$ cat src/rtl/range_check_arbiter.sv
// range_check_arbiter: sequences the allocated-range buffer. Allocation
// records are queued in a small FIFO and drained one per cycle into the
// buffer. NUM_REQ checkers share the buffer's single lookup port through a
// round-robin arbiter. A write-streak limit keeps lookups from starving.
`timescale 1ns/1ps

module range_check_arbiter #(
  parameter int NUM_REQ        = 2,
  parameter int REC_FIFO_DEPTH = 4,
  parameter int STARVE_LIMIT   = 4
) (
  input  logic                    clk_i,
  input  logic                    rst_ni,
  input  logic                    flush_i,
  input  logic                    hold_i,
  input  logic                    rec_valid_i,
  output logic                    rec_ready_o,
  input  logic [31:0]             rec_first_i,
  input  logic [31:0]             rec_last_i,
  input  logic [NUM_REQ-1:0]      chk_valid_i,
  output logic [NUM_REQ-1:0]      chk_ready_o,
  input  logic [32*NUM_REQ-1:0]   chk_addr_i,
  output logic [NUM_REQ-1:0]      rsp_valid_o,
  output logic                    rsp_hit_o,
  output logic [15:0]             miss_cnt_o,
  output logic                    buf_en_write_o,
  output logic [31:0]             buf_addr_first_o,
  output logic [31:0]             buf_addr_last_o,
  output logic                    buf_find_o,
  output logic [31:0]             buf_find_addr_o,
  input  logic                    buf_addr_in_range_i
);

  localparam int PTR_W = (NUM_REQ > 1) ? $clog2(NUM_REQ) : 1;
  localparam int AW    = $clog2(REC_FIFO_DEPTH);
  localparam int SW    = $clog2(STARVE_LIMIT + 1);
  localparam logic [SW-1:0]  STARVE_MAX = SW'(STARVE_LIMIT);
  localparam logic [PTR_W:0] NUM_REQ_W  = (PTR_W + 1)'(NUM_REQ);

  // The operation performed in the current cycle.
  typedef enum logic [1:0] {ST_IDLE, ST_DRAIN, ST_CHECK} state_e;

  state_e                 w_state;
  state_e                 r_state;
  logic                   r_alive;
  logic [31:0]            r_mem_first [REC_FIFO_DEPTH];
  logic [31:0]            r_mem_last  [REC_FIFO_DEPTH];
  logic [AW:0]            r_wr_ptr;
  logic [AW:0]            r_rd_ptr;
  logic [PTR_W-1:0]       r_rr;
  logic [SW-1:0]          r_starve;
  logic [NUM_REQ-1:0]     r_grant;
  logic                   r_hit;
  logic [15:0]            r_miss;

  logic                   w_empty;
  logic                   w_full;
  logic                   w_push;
  logic                   w_any_req;
  logic [2*NUM_REQ-1:0]   w_req_dbl;
  logic [NUM_REQ-1:0]     w_req_rot;
  logic [PTR_W-1:0]       w_ofs;
  logic [PTR_W:0]         w_sum;
  logic [PTR_W-1:0]       w_gnt;
  logic [PTR_W:0]         w_rr_nxt;

  // Extra pointer bit distinguishes full from empty when the indices match.
  assign w_empty   = (r_wr_ptr == r_rd_ptr);
  assign w_full    = (r_wr_ptr[AW] != r_rd_ptr[AW]) &&
                     (r_wr_ptr[AW-1:0] == r_rd_ptr[AW-1:0]);
  assign w_push    = rec_valid_i & rec_ready_o;
  assign w_any_req = |chk_valid_i;
  assign w_req_dbl = {chk_valid_i, chk_valid_i};
  assign w_req_rot = NUM_REQ'(w_req_dbl >> r_rr);

  // Round-robin pick: rotate requests so rr_ptr sits at bit 0, take the
  // lowest set bit, then rotate the offset back to a requester index.
  // NOTE: every variable gets a default at the top of an always_comb so no
  // path leaves it unassigned; otherwise a latch would be inferred.
  always_comb begin
    w_ofs = '0;
    for (int k = NUM_REQ - 1; k >= 0; k--) begin
      if (w_req_rot[k]) w_ofs = PTR_W'(k);
    end
    w_sum = {1'b0, r_rr} + {1'b0, w_ofs};
    if (w_sum >= NUM_REQ_W) w_sum = w_sum - NUM_REQ_W;
    w_gnt    = w_sum[PTR_W-1:0];
    w_rr_nxt = {1'b0, w_gnt} + (PTR_W + 1)'(1);
    if (w_rr_nxt >= NUM_REQ_W) w_rr_nxt = '0;
  end

  // FSM state register: remembers last cycle's operation for the response.
  // NOTE: clocked state uses non-blocking assignments so every flop samples
  // pre-edge values regardless of process ordering.
  always_ff @(posedge clk_i or negedge rst_ni) begin
    if (!rst_ni) r_state <= ST_IDLE;
    else         r_state <= w_state;
  end

  // FSM next-state: pick this cycle's single operation by priority.
  always_comb begin
    w_state = ST_IDLE;
    if (!r_alive || flush_i || hold_i) begin
      w_state = ST_IDLE;
    end else if (!w_empty && (!w_any_req || (r_starve < STARVE_MAX))) begin
      w_state = ST_DRAIN;
    end else if (w_any_req) begin
      w_state = ST_CHECK;
    end
  end

  // FSM outputs: buffer write/lookup strobes, grant, registered response.
  always_comb begin
    rec_ready_o      = r_alive & ~w_full;
    buf_en_write_o   = (w_state == ST_DRAIN);
    buf_addr_first_o = '0;
    buf_addr_last_o  = '0;
    if (w_state == ST_DRAIN) begin
      buf_addr_first_o = r_mem_first[r_rd_ptr[AW-1:0]];
      buf_addr_last_o  = r_mem_last[r_rd_ptr[AW-1:0]];
    end
    chk_ready_o     = '0;
    buf_find_o      = 1'b0;
    buf_find_addr_o = '0;
    if (w_state == ST_CHECK) begin
      buf_find_o = 1'b1;
      for (int i = 0; i < NUM_REQ; i++) begin
        if (w_gnt == PTR_W'(i)) begin
          chk_ready_o[i]  = 1'b1;
          buf_find_addr_o = chk_addr_i[32*i +: 32];
        end
      end
    end
    rsp_valid_o = (r_state == ST_CHECK) ? r_grant : '0;
    rsp_hit_o   = (r_state == ST_CHECK) & r_hit;
    miss_cnt_o  = r_miss;
  end

  // Holds rec_ready_o low until the first clock edge after reset release.
  always_ff @(posedge clk_i or negedge rst_ni) begin
    if (!rst_ni) r_alive <= 1'b0;
    else         r_alive <= 1'b1;
  end

  // FIFO pointers; flush drops all queued entries but keeps a same-cycle push.
  always_ff @(posedge clk_i or negedge rst_ni) begin
    if (!rst_ni) begin
      r_wr_ptr <= '0;
      r_rd_ptr <= '0;
    end else begin
      if (w_push) r_wr_ptr <= r_wr_ptr + (AW + 1)'(1);
      if (flush_i)                    r_rd_ptr <= r_wr_ptr;
      else if (w_state == ST_DRAIN)   r_rd_ptr <= r_rd_ptr + (AW + 1)'(1);
    end
  end

  // FIFO storage.
  // NOTE: the record array is deliberately not reset; the pointers define
  // which entries are valid, so clearing the data would only cost logic.
  always_ff @(posedge clk_i) begin
    if (w_push) begin
      r_mem_first[r_wr_ptr[AW-1:0]] <= rec_first_i;
      r_mem_last[r_wr_ptr[AW-1:0]]  <= rec_last_i;
    end
  end

  // Arbitration state: round-robin pointer and consecutive-write counter.
  always_ff @(posedge clk_i or negedge rst_ni) begin
    if (!rst_ni) begin
      r_rr     <= '0;
      r_starve <= '0;
    end else begin
      if (w_state == ST_CHECK) r_rr <= w_rr_nxt[PTR_W-1:0];
      if (flush_i || !w_any_req || (w_state == ST_CHECK)) begin
        r_starve <= '0;
      end else if ((w_state == ST_DRAIN) && (r_starve < STARVE_MAX)) begin
        r_starve <= r_starve + SW'(1);
      end
    end
  end

  // Response pipeline and saturating miss counter.
  always_ff @(posedge clk_i or negedge rst_ni) begin
    if (!rst_ni) begin
      r_grant <= '0;
      r_hit   <= 1'b0;
      r_miss  <= '0;
    end else begin
      r_grant <= chk_ready_o;
      r_hit   <= (w_state == ST_CHECK) & buf_addr_in_range_i;
      if ((w_state == ST_CHECK) && !buf_addr_in_range_i && (r_miss != 16'hFFFF))
        r_miss <= r_miss + 16'd1;
    end
  end

endmodule

$ cat config.mk
export PLATFORM = ihp-sg13g2
export DESIGN_NAME = range_check_arbiter
export DESIGN_NICKNAME = d
export VERILOG_FILES = /design/src/rtl/range_check_arbiter.sv
export SDC_FILE = /design/constraint.sdc
export NUM_CORES = 1
export LEC_CHECK = 0
export BUFFER_PORTS_ARGS = -buffer_cell sg13g2_buf_2
export CORE_ASPECT_RATIO = 1.25
export CORE_MARGIN = 22
export CORE_UTILIZATION = 40
export DETAILED_ROUTE_END_ITERATION = 16
export GPL_ROUTABILITY_DRIVEN = 0
export SYNTH_ARGS = -nofsm -noshare
export SYNTH_HDL_FRONTEND = slang
export SYNTH_SLANG_ARGS = --single-unit
export TNS_END_PERCENT = 50
$ cat constraint.sdc
create_clock -name clk_i -period 1.4 [get_ports clk_i]
set_clock_uncertainty 0.1 [all_clocks]
set_input_delay 0 -clock clk_i [delete_from_list [all_inputs] [get_ports clk_i]]
set_output_delay 0 -clock clk_i [all_outputs]
set_load 0.05 [all_outputs]
==> results of run 1 <==
==> logic make-up after synthesis <==
group           Yosys count  share of synthesized area (%)
simple gates            206                           7.27
xor+xnor                 22                           1.26
compound gates           44                           1.66
other cells               1                         0.0287
flops                   288                           55.7
buf+inv                  79                           5.88
mux                     323                           28.2
==> synth_stat cells (5+ instances only) <==
cell type,number
xor2_1,7
buf_16,12
mux4_1,64
xnor2_1,15
a21oi_1,36
nor2_1,9
inv_1,7
nand3_1,9
buf_2,10
and2_1,71
dfrbpq_1,288
nand2_1,76
buf_1,19
nor3_1,6
buf_8,25
nand2b_1,5
buf_4,6
mux2_1,259
==> sequential cells by signal, indices dropped and copies added, names as in the netlist <==
name	flops
r_mem_first	128
r_mem_last	128
miss_cnt_o	16
r_rd_ptr	3
r_starve	3
r_wr_ptr	3
r_grant	2
r_state	2
r_alive	1
r_hit	1
r_rr	1
==> layer usage <==
metal	wire, um	vias up
Metal1	-	4999
Metal2	28700	4284
Metal3	24100	148
Metal4	1010	0
Metal5	0	-
==> power breakdown <==
group	switching, mW	internal (mW)	total (mW)
Clock	2.48	5.09	7.57
Combinational	3.74	6.49	10.2
Sequential	1.25	16.3	17.6
Total	7.47	27.9	35.4
==> worst max-delay path, cell delays in order, from the launching register on <==
cell      delay [ps]
dfrbpq_2         190
xnor2_1          120
buf_1            110
and3_2           170
o21ai_1          110
buf_4            130
buf_2             90
buf_8             90
a21oi_2           90
buf_8            120
==> through the flow <==
step	cells	setup WS (ps)
floorplan	1219	-46.8
finish	1711	-184
global placement	1540	-20.8
detailed placement	1540	-22.4
CTS	1675	-205
global route	1711	-302
==> final timing paths <==
kind | from | to | slack, ps | depth (start not counted)
min in group asynchronous | rst_ni | miss_cnt_o[15] | 250 | 2
max in group asynchronous | rst_ni | r_grant[1] | 510 | 4
hold / removal | flush_i | r_starve[1] | 90 | 6
setup / recovery | r_wr_ptr[1] | buf_find_addr_o[13] | -180 | 9
setup reg to reg | r_wr_ptr[1] | miss_cnt_o[3] | -130 | 8
hold reg to reg | miss_cnt_o[10] | miss_cnt_o[10] | 210 | 1
==> area by class of cell <==
cell class                 count  area [um^2]
clock buffer                  49         2220
multi-input combinational    595         9940
tie                          257         1870
sequential                   288        14100
timing repair buffer         515         8780
fill                        2972        25900
inverter                       7         50.8
==> repair_timing <==
| item | CTS | global route |
|---|---|---|
| setup endpoints to repair | 184 | 349 |
| hold endpoints to repair | 276 | 0 |
| gates cloned | 0 | 0 |
| setup buffers | 14 | 42 |
| pin swaps | 12 | 16 |
| hold buffers | 72 | 0 |
| resized for setup | 305 | 122 |
==> metrics.md, run 1 <==
| Metric | Value |
|---|---|
| Placed inst area | 0.0298 mm^2 |
| Crit. End Element | primary output |
| Tapcells | 0 |
| Setup-failing EPs final | 111 |
| Post-DP HPWL | 38200 um |
| Most frequent cells in the layout | dfrbpq_1, mux2_1, tiehi, buf_2, buf_8 |
| Antenna-violating nets left | 0 |
| Startpoint Class | flop |
| Largest net degree at the start of global routing | 9 |
| Vias in the first global route | 10400 |
| Pwr Density | 956 mW/mm^2 |
| GRT Util Overall | 7.82% |
| Worst hold path type | in2reg |
| Commonest non-fill, non-tap cell in the layout | dfrbpq_1 |
| Nets@finish | 1845 |
| Global-route wire length before repair | 79400 um |
| Synth Flop Type | dfrbpq_1 |
| Fin crit share | 113% |
| Status | complete, but fails checks |
| Rows | 74 |
| Diode count | 0 |
| Grt peak-use layer | Metal2 |
| Crit Path Max Fanout | 7 |
| Initial antenna violation count | 0 |
| Top cell type's share of synthesized area | 55.7% |
| Metal3 Use GR | 12.9% |
| Clock latency on the worst-skew pair | 260 ps |
| Failing checks | negative setup slack |
| Maxcap violations | 0 |
| GR Util Metal2 | 18.9% |
| Via count | 9431 |
| Synth area leaders | dfrbpq_1, mux2_1, mux4_1, and2_1, buf_8 |
| Max Root-Sink Buffers | 3 |
| Final Max Tran Viols | 0 |
| Detail-routed via count per cell | 5.51 |
| Final Hold Viols | 0 |
| Die ar. | 0.0875 mm^2 |
| Finished Core Util | 58.8% |
| DRC viols | 0 |
| Root Driver | buf_16 |
| Yosys top cell by area | dfrbpq_1 |
| Unique masters post-synth | 34 |
| Worst Path Arrival | 1480 ps |
| Seq/Total Area, Yosys | 55.7% |
| Io pins | 256 |
| Yosys warnings | 1 |
| Tmin final | 1580 ps |
| Core area | 0.0628 mm^2 |
| First-pass iteration count of the detailed router | 4 |
| Max-slew headroom | 91.3% |
| Synth Instances | 963 |
| Starting Density | 40.3% |
| Total clock sinks | 288 |
| Total Power | 35.4 mW |
| Worst hold margin | 87.5 ps |
| Unrepaired setup endpoints after global routing | yes |
| Final setup TNS | -13920 ps |
| Post-Synthesis Cell Area | 0.0253 mm^2 |
| Die height | 325 um |
| Worst Tran Pin Value | 219 ps |
| Wire length per cell | 31.4 um |
| Leak pwr | 2020 nW |
| Synth Area per Inst | 26.3 um^2 |
| Final worst setup slack | -184 ps |
| Fin area | 0.0370 mm^2 |
| Total routed wirelength | 53800 um |
| Port buffer count | 255 |
| CTS Buf Count | 45 |
| CTS H-Tree Depth | 3 |
| CTS tree | built |
| Area growth syn-to-layout | 46.0% |
| Remaining Overflow, GRT | 0 |
| VDD IR-drop max | 10.2 mV |
| CP Class | reg2out |
| Critical Path RT | 1300 ps |
| FF+latch count, synth | 288 |
| Drt first-iter violations | 331 |
| Die W | 269 um |
| Max-fanout violation count | 0 |
| Max Clk Rate | 631 MHz |
| Clock slew at reported path FFs | 30 ps |
| Ratio of cells with drive above 1 in the final layout | 28.5% |
| Metal4 usage | 0.0196% |
(Power assumes the default switching activity.)
==> run 2: changes to the inputs <==
--- a/config.mk
+++ b/config.mk
@@ -6,11 +6,14 @@
 export NUM_CORES = 1
 export LEC_CHECK = 0
 export BUFFER_PORTS_ARGS = -buffer_cell sg13g2_buf_2
+export CELL_PAD_IN_SITES_DETAIL_PLACEMENT = 1
+export CELL_PAD_IN_SITES_GLOBAL_PLACEMENT = 2
 export CORE_ASPECT_RATIO = 1.25
 export CORE_MARGIN = 22
-export CORE_UTILIZATION = 40
+export CORE_UTILIZATION = 38
 export DETAILED_ROUTE_END_ITERATION = 16
 export GPL_ROUTABILITY_DRIVEN = 0
+export PLACE_DENSITY_LB_ADDON = 0.1
 export SYNTH_ARGS = -nofsm -noshare
 export SYNTH_HDL_FRONTEND = slang
 export SYNTH_SLANG_ARGS = --single-unit
==> run 2 against run 1 <==
The run still ends with negative setup slack unresolved; largest power group unchanged; first-iteration DRC count shrank 11%; flip-flop and latch count unchanged; critical path depth unchanged; maximum frequency rose by 3.0%; non-clock buffer count fell by 19; critical endpoint is now buf_addr_last_o[18].
==> metrics.md, run 2 (same netlist as run 1, synthesis figures left out) <==
| Metric | Value |
|---|---|
| Status | complete, but fails checks (unchanged) |
| Failing checks | negative setup slack (unchanged) |
| Port buffer count | 255 (unchanged) |
| CP startpoint | r_wr_ptr[2] (was r_wr_ptr[1]) |
| Clock slew at reported path FFs | 20 ps (was 30 ps) |
| Proportion of power drawn by combinational gates | 28.3% (was 28.9%) |
| Wire length per cell | 31.9 um (was 31.4 um) |
| Leak pwr | 2120 nW (was 2020 nW) |
| Pre-CTS WS | -33.8 ps (was -22.4 ps) |
| Post-Place Cells | 1540 (unchanged) |
| Root Driver | buf_16 (unchanged) |
| Final Hold Viols | 0 (unchanged) |
| Sequence of cells on the critical path | xnor2_1, and3_1, buf_2, nor3_2, buf_4, buf_1, buf_8, and2_2, buf_8 (was xnor2_1, buf_1, and3_2, o21ai_1, buf_4, buf_2, buf_8, a21oi_2, buf_8) |
| Global-route wire length before repair | 81400 um (was 79400 um) |
| Die ar. | 0.0914 mm^2 (was 0.0875 mm^2) |
| R2r setup slk | -110 ps (was -130 ps) |
| Crit path buf inv count | 5 (unchanged) |
| Commonest non-fill, non-tap cell in the layout | dfrbpq_1 (unchanged) |
| Rows | 76 (was 74) |
| Setup crit end | buf_addr_last_o[18] (was buf_find_addr_o[13]) |
| Crit. End Element | primary output (unchanged) |
| Fin area | 0.0360 mm^2 (was 0.0370 mm^2) |
| Net load switching power | 7.41 mW (was 7.47 mW) |
| Largest net degree at the start of global routing | 9 (unchanged) |
| Drt first-iter violations | 293 (was 331) |
| Switching share of power | 21.1% (about the same) |
| Max Clk Rate | 650 MHz (was 631 MHz) |
| Via count | 9032 (was 9431) |
| Starting Density | 38.3% (was 40.3%) |
| Metal3 WL | 22900 um (was 24100 um) |
| Io pins | 256 (unchanged) |
| Top cell by count, worst path | buf_8 (unchanged) |
| Unrepaired setup endpoints after global routing | yes (unchanged) |
| Tmin final | 1540 ps (was 1580 ps) |
| Total clock sinks | 288 (unchanged) |
| Die height | 333 um (was 325 um) |
| Crit-path slowest cell | dfrbpq_2 (unchanged) |
| Routed Metal4 length | 247 um (was 1010 um) |
| Register share of total power | 50.1% (was 49.7%) |
| Max-slew headroom | 88.6% (was 91.3%) |
| Filler cell count | 3855 (was 2972) |
| Remaining Overflow, GRT | 0 (unchanged) |
| Fin crit share | 110% (was 113%) |
| R2R depth | 10 (was 8) |
| Max-fanout violation count | 0 (unchanged) |
| FF-to-FF End | r_mem_last[1][1] (was miss_cnt_o[3]) |
| DRC viols | 0 (unchanged) |
| Clock power frac | 21.7% (was 21.4%) |
| Post-DP HPWL | 40900 um (was 38200 um) |
| VDD IR-drop max | 10.0 mV (was 10.2 mV) |
| Final setup TNS | -17250 ps (was -13920 ps) |
| Worst Tran Pin Value | 286 ps (was 219 ps) |
| Antenna-violating nets left | 0 (unchanged) |
| Setup-failing EPs final | 238 (was 111) |
| Critical hold path startpoint | chk_valid_i[1] (was flush_i) |
| Vias in the first global route | 10600 (was 10400) |
| Critical Path RT | 1300 ps (about the same) |
| Die W | 275 um (was 269 um) |
| Worst hold path type | in2reg (unchanged) |
| Power Internal | 27.7 mW (was 27.9 mW) |
| Final Max Tran Viols | 0 (unchanged) |
| WP depth | 9 (unchanged) |
| GRT Util Overall | 7.71% (was 7.82%) |
| Maxcap violations | 0 (unchanged) |
| Reg-to-reg critical path startpoint | r_rd_ptr[0] (was r_wr_ptr[1]) |
| Initial antenna violation count | 0 (unchanged) |
| Worst Path Arrival | 1440 ps (was 1480 ps) |
| Final worst setup slack | -138 ps (was -184 ps) |
| CP max stage delay | 190 ps (about the same) |
| First-pass iteration count of the detailed router | 4 (unchanged) |
| Core area | 0.0662 mm^2 (was 0.0628 mm^2) |
| CTS H-Tree Depth | 3 (unchanged) |
| Most frequent cells in the layout | dfrbpq_1, mux2_1, tiehi, buf_2, buf_8 (unchanged) |
| Total Power | 35.1 mW (was 35.4 mW) |
| Startpoint Class | flop (unchanged) |
| CTS Buf Count | 45 (unchanged) |
| Largest delay contributor family on the critical path | buffers and inverters (unchanged) |
| Total routed wirelength | 53900 um (was 53800 um) |
| Diode count | 0 (unchanged) |
| Area growth syn-to-layout | 42.3% (was 46.0%) |
| Clock latency on the worst-skew pair | 270 ps (was 260 ps) |
| Pwr Density | 974 mW/mm^2 (was 956 mW/mm^2) |
| Tapcells | 0 (unchanged) |
| DRT Metal2 WL | 30700 um (was 28700 um) |
| Ratio of cells with drive above 1 in the final layout | 28.3% (was 28.5%) |
| Max Root-Sink Buffers | 3 (unchanged) |
| Placed inst area | 0.0296 mm^2 (was 0.0298 mm^2) |
| CTS tree | built (unchanged) |
| Nets@finish | 1826 (was 1845) |
| Finished Layout Cells | 1692 (was 1711) |
| Detail-routed via count per cell | 5.34 (was 5.51) |
| Crit Path Max Fanout | 5 (was 7) |
| CP Class | reg2out (unchanged) |
==> run 2: cell count changes in the layout (fill, tap and decap cells not counted), moves of 3 or more <==
| cell | change |
|---|---|
| buf_1 | -11 |
| buf_16 | -27 |
| buf_2 | +3 |
| buf_8 | +15 |
==> run 2: worst register-to-register path, stage delays in order (launching register included) <==
cell and delay, ps:
dfrbpq_1 190, xnor2_1 110, buf_1 80, buf_1 80, and3_2 110, nor2_2 80
buf_2 90, and3_2 190, buf_16 110, buf_8 90, mux2_1 170
==> run 2: repair_timing <==
action | CTS | global route
hold buffers | 71 | 0
gates cloned | 0 | 0
setup endpoints to repair | 131 | 332
gates resized for setup | 310 | 79
setup buffers | 14 | 18
pin swaps | 11 | 13
hold endpoints to repair | 273 | 0
==> run 2: cell type report <==
type	instances	area, um^2	area share [%]
inverters	7	39.9	0.111
tie cells	257	1870	5.18
multi-input cells	595	9920	27.5
flip-flops and latches	288	14100	39.2
repair buffers	496	7870	21.8
clock buffers	49	2220	6.17
==> run 2: how the worst min path moves through the flow <==
stage / slack (ps) / cells after the start / end
floorplan: -6 / 2 / r_hit
global placement: 110 / 3 / r_hit
detailed placement: 110 / 3 / r_hit
CTS: 70 / 6 / r_starve[0]
global route: 110 / 5 / r_grant[1]
finish: 100 / 5 / r_grant[1]
==> run 2: layer usage <==
| metal | GRT usage [%] | up-vias | part of all wire, % |
|---|---|---|---|
| Metal1 | - | 4970 | - |
| Metal2 | 19.5 | 4025 | 57 |
| Metal3 | 12.1 | 37 | 43 |
| Metal4 | 0 | 0 | 0.46 |
| Metal5 | 0 | - | 0 |
==> run 2: power groups by stage <==
stage / logic, mW / registers (mW) / clock network (mW)
6_report: 9.92 / 17.6 / 7.61
5_1_grt: 10.7 / 17.9 / 8.02
4_1_cts: 9.72 / 17.6 / 7.73
3_5_place_dp: 8.63 / 17.7 / 0
3_3_place_gp: 8.54 / 17.6 / 0
2_1_floorplan: 6.95 / 17.2 / 0
==> run 2: stage by stage <==
step / util [%] / hold WS, ps
finish: 54.4 / 101
global route: 54.4 / 112
CTS: 53.2 / 71.8
detailed placement: 44.8 / 106
global placement: 44.8 / 106
floorplan: - / -6.16
==> run 3: changes to the inputs <==
--- a/config.mk
+++ b/config.mk
@@ -14,6 +14,7 @@
 export DETAILED_ROUTE_END_ITERATION = 16
 export GPL_ROUTABILITY_DRIVEN = 0
 export PLACE_DENSITY_LB_ADDON = 0.1
+export REMOVE_ABC_BUFFERS = 1
 export SYNTH_ARGS = -nofsm -noshare
 export SYNTH_HDL_FRONTEND = slang
 export SYNTH_SLANG_ARGS = --single-unit
==> run 3 against run 2 <==
The run still ends with negative setup slack unresolved; combinational power about the same; cell area grew 1.0%; global-route usage fell by 0.11 points; non-clock buffer count did not move; wire length is 0.27% higher; highest routed layer unchanged; clock power barely moved; maximum frequency grew 3.0%; utilization increased by 0.54 points; flip-flop and latch count stayed put; die area did not move; critical endpoint is now buf_addr_first_o[26]; register-to-register slack improved by 120 ps.
==> metrics.md, run 3 (same netlist as run 1, synthesis figures left out) <==
| Metric | Value |
|---|---|
| Clock latency on the worst-skew pair | 270 ps (about the same) |
| Crit. End Element | primary output (unchanged) |
| Final Hold Viols | 0 (unchanged) |
| Maxcap violations | 0 (unchanged) |
| Crit-path slowest cell | dfrbpq_1 (was dfrbpq_2) |
| Io pins | 256 (unchanged) |
| Area growth syn-to-layout | 43.7% (was 42.3%) |
| Diode count | 0 (unchanged) |
| Commonest non-fill, non-tap cell in the layout | dfrbpq_1 (unchanged) |
| Crit path buf inv count | 5 (unchanged) |
| Failing checks | negative setup slack (unchanged) |
| Status | complete, but fails checks (unchanged) |
| Die ar. | 0.0914 mm^2 (unchanged) |
| First-pass iteration count of the detailed router | 4 (unchanged) |
| Initial antenna violation count | 0 (unchanged) |
| Most frequent cells in the layout | dfrbpq_1, mux2_1, tiehi, buf_2, buf_8 (unchanged) |
| Pwr Density | 968 mW/mm^2 (was 974 mW/mm^2) |
| Tapcells | 0 (unchanged) |
| Leak pwr | 2110 nW (was 2120 nW) |
| GRT Util Overall | 7.60% (was 7.71%) |
| Clock power frac | 21.6% (was 21.7%) |
| Fin crit share | 107% (was 110%) |
| Worst Tran Pin Value | 223 ps (was 286 ps) |
| Max Clk Rate | 670 MHz (was 650 MHz) |
| Core area | 0.0662 mm^2 (unchanged) |
| Max-slew headroom | 91.1% (was 88.6%) |
| Filler cell count | 3817 (was 3855) |
| Unrepaired setup endpoints after global routing | yes (unchanged) |
| Starting Density | 38.3% (unchanged) |
| Die height | 333 um (unchanged) |
| Die W | 275 um (unchanged) |
| Clock slew at reported path FFs | 30 ps (was 20 ps) |
| Power Internal | 27.8 mW (was 27.7 mW) |
| CTS Buf Count | 45 (unchanged) |
| Pre-CTS WS | 9.73 ps (was -33.8 ps) |
| Total Power | 35.2 mW (was 35.1 mW) |
| Largest delay contributor family on the critical path | buffers and inverters (unchanged) |
| Critical Path RT | 1300 ps (about the same) |
| Final worst setup slack | -92.9 ps (was -138 ps) |
| Top cell by count, worst path | buf_2 (was buf_8) |
| Largest net degree at the start of global routing | 9 (unchanged) |
| Tmin final | 1490 ps (was 1540 ps) |
| Root Driver | buf_16 (unchanged) |
| Final Max Tran Viols | 0 (unchanged) |
| CTS H-Tree Depth | 3 (unchanged) |
| Startpoint Class | flop (unchanged) |
| Worst hold path type | in2reg (unchanged) |
| Register share of total power | 49.9% (was 50.1%) |
| Ratio of cells with drive above 1 in the final layout | 29.4% (was 28.3%) |
| Multi-input logic area | 0.00998 mm^2 (was 0.00992 mm^2) |
| Fin area | 0.0364 mm^2 (was 0.0360 mm^2) |
| Detail-routed via count per cell | 5.40 (was 5.34) |
| CTS tree | built (unchanged) |
| Rows | 76 (unchanged) |
| Storage element area | 0.0141 mm^2 (about the same) |
| Max-fanout violation count | 0 (unchanged) |
| Port buffer count | 255 (unchanged) |
| Total clock sinks | 288 (unchanged) |
| DRC viols | 0 (unchanged) |
| Proportion of power drawn by combinational gates | 28.5% (was 28.3%) |
| Remaining Overflow, GRT | 0 (unchanged) |
| Worst Path Arrival | 1390 ps (was 1440 ps) |
| Wire length per cell | 31.9 um (about the same) |
| Final setup TNS | -5180 ps (was -17250 ps) |
| VDD IR-drop max | 33.1 mV (was 10.0 mV) |
| Setup-failing EPs final | 94 (was 238) |
| Antenna-violating nets left | 0 (unchanged) |
| Max Root-Sink Buffers | 3 (unchanged) |
| CP Class | reg2out (unchanged) |
| Net load switching power | 7.41 mW (about the same) |
| Global-route wire length before repair | 80300 um (was 81400 um) |
| CP max stage delay | 180 ps (was 190 ps) |
| Post-DP HPWL | 40600 um (was 40900 um) |
| Crit Path Max Fanout | 7 (was 5) |
| Via count | 9144 (was 9032) |
| Drt first-iter violations | 257 (was 293) |
| Vias in the first global route | 10600 (about the same) |
| Total routed wirelength | 54000 um (was 53900 um) |
| Sequence of cells on the critical path | xnor2_1, buf_2, and3_2, nor3_2, buf_2, buf_8, buf_2, and2_2, buf_8 (was xnor2_1, and3_1, buf_2, nor3_2, buf_4, buf_1, buf_8, and2_2, buf_8) |
| Placed inst area | 0.0298 mm^2 (was 0.0296 mm^2) |
| Switching share of power | 21.1% (about the same) |
| Nets@finish | 1826 (unchanged) |
==> run 3: cell count changes in the layout (fill, tap and decap cells not counted), sizes merged <==
cell / change
dlygate4sd3: +1
buf: -1
==> run 3: worst min-delay path, cell delays in order <==
cell and delay (ps):
buf_2 50, nand2b_2 90, nor2_1 60, nand4_1 70, xor2_1 80, nor2_1 30
==> run 3: worst paths after layout <==
check	depth (start not counted)	end	slack, ps	startpoint
max in group asynchronous	4	miss_cnt_o[10]	540	rst_ni
min in group asynchronous	2	r_hit	260	rst_ni
max	9	buf_addr_first_o[26]	-90	r_wr_ptr[1]
max reg2reg	9	miss_cnt_o[1]	10	r_wr_ptr[0]
min	6	r_starve[1]	60	flush_i
min reg2reg	1	miss_cnt_o[3]	190	miss_cnt_o[3]
==> run 3: per-stage QoR <==
step                hold WS (ps)  std cells  util (%)
detailed placement           121       1539      45.0
floorplan                  -19.1       1147         -
finish                      55.8       1692      55.0
global placement             118       1539      45.0
CTS                         23.1       1671      53.2
global route                40.4       1692      55.0
==> run 3: power groups by stage <==
| stage | Combinational (mW) | Sequential, mW | Clock (mW) |
|---|---|---|---|
| floorplan | 6.48 | 17.6 | 0 |
| global placement | 8.58 | 17.6 | 0 |
| detailed placement | 8.64 | 17.7 | 0 |
| CTS | 9.68 | 17.6 | 7.72 |
| global route | 10.8 | 17.9 | 8.01 |
| finish | 10.0 | 17.6 | 7.60 |
==> run 3: metal layers <==
metal	GRT usage (%)	share of wire, %	vias up	wire [um]
Metal4	0	0.057	0	31
Metal1	-	-	4965	-
Metal3	13.2	47	10	25600
Metal5	0	0	-	0
Metal2	17.6	52	4169	28400
==> run 3: repair_timing <==
item	4_1_cts	5_1_grt
setup endpoints to repair	101	371
setup buffers	11	27
cloned	0	0
pin swaps	16	11
hold endpoints to repair	275	0
gates resized for setup	282	119
hold buffers	72	0
==> run 3: final cells by class <==
type	instances	area share (%)
Tie cell	257	5.12
Timing Repair Buffer	496	22.5
Clock buffer	49	6.11
Inverter	7	0.105
Sequential cell	288	38.8
Multi-Input combinational cell	595	27.4
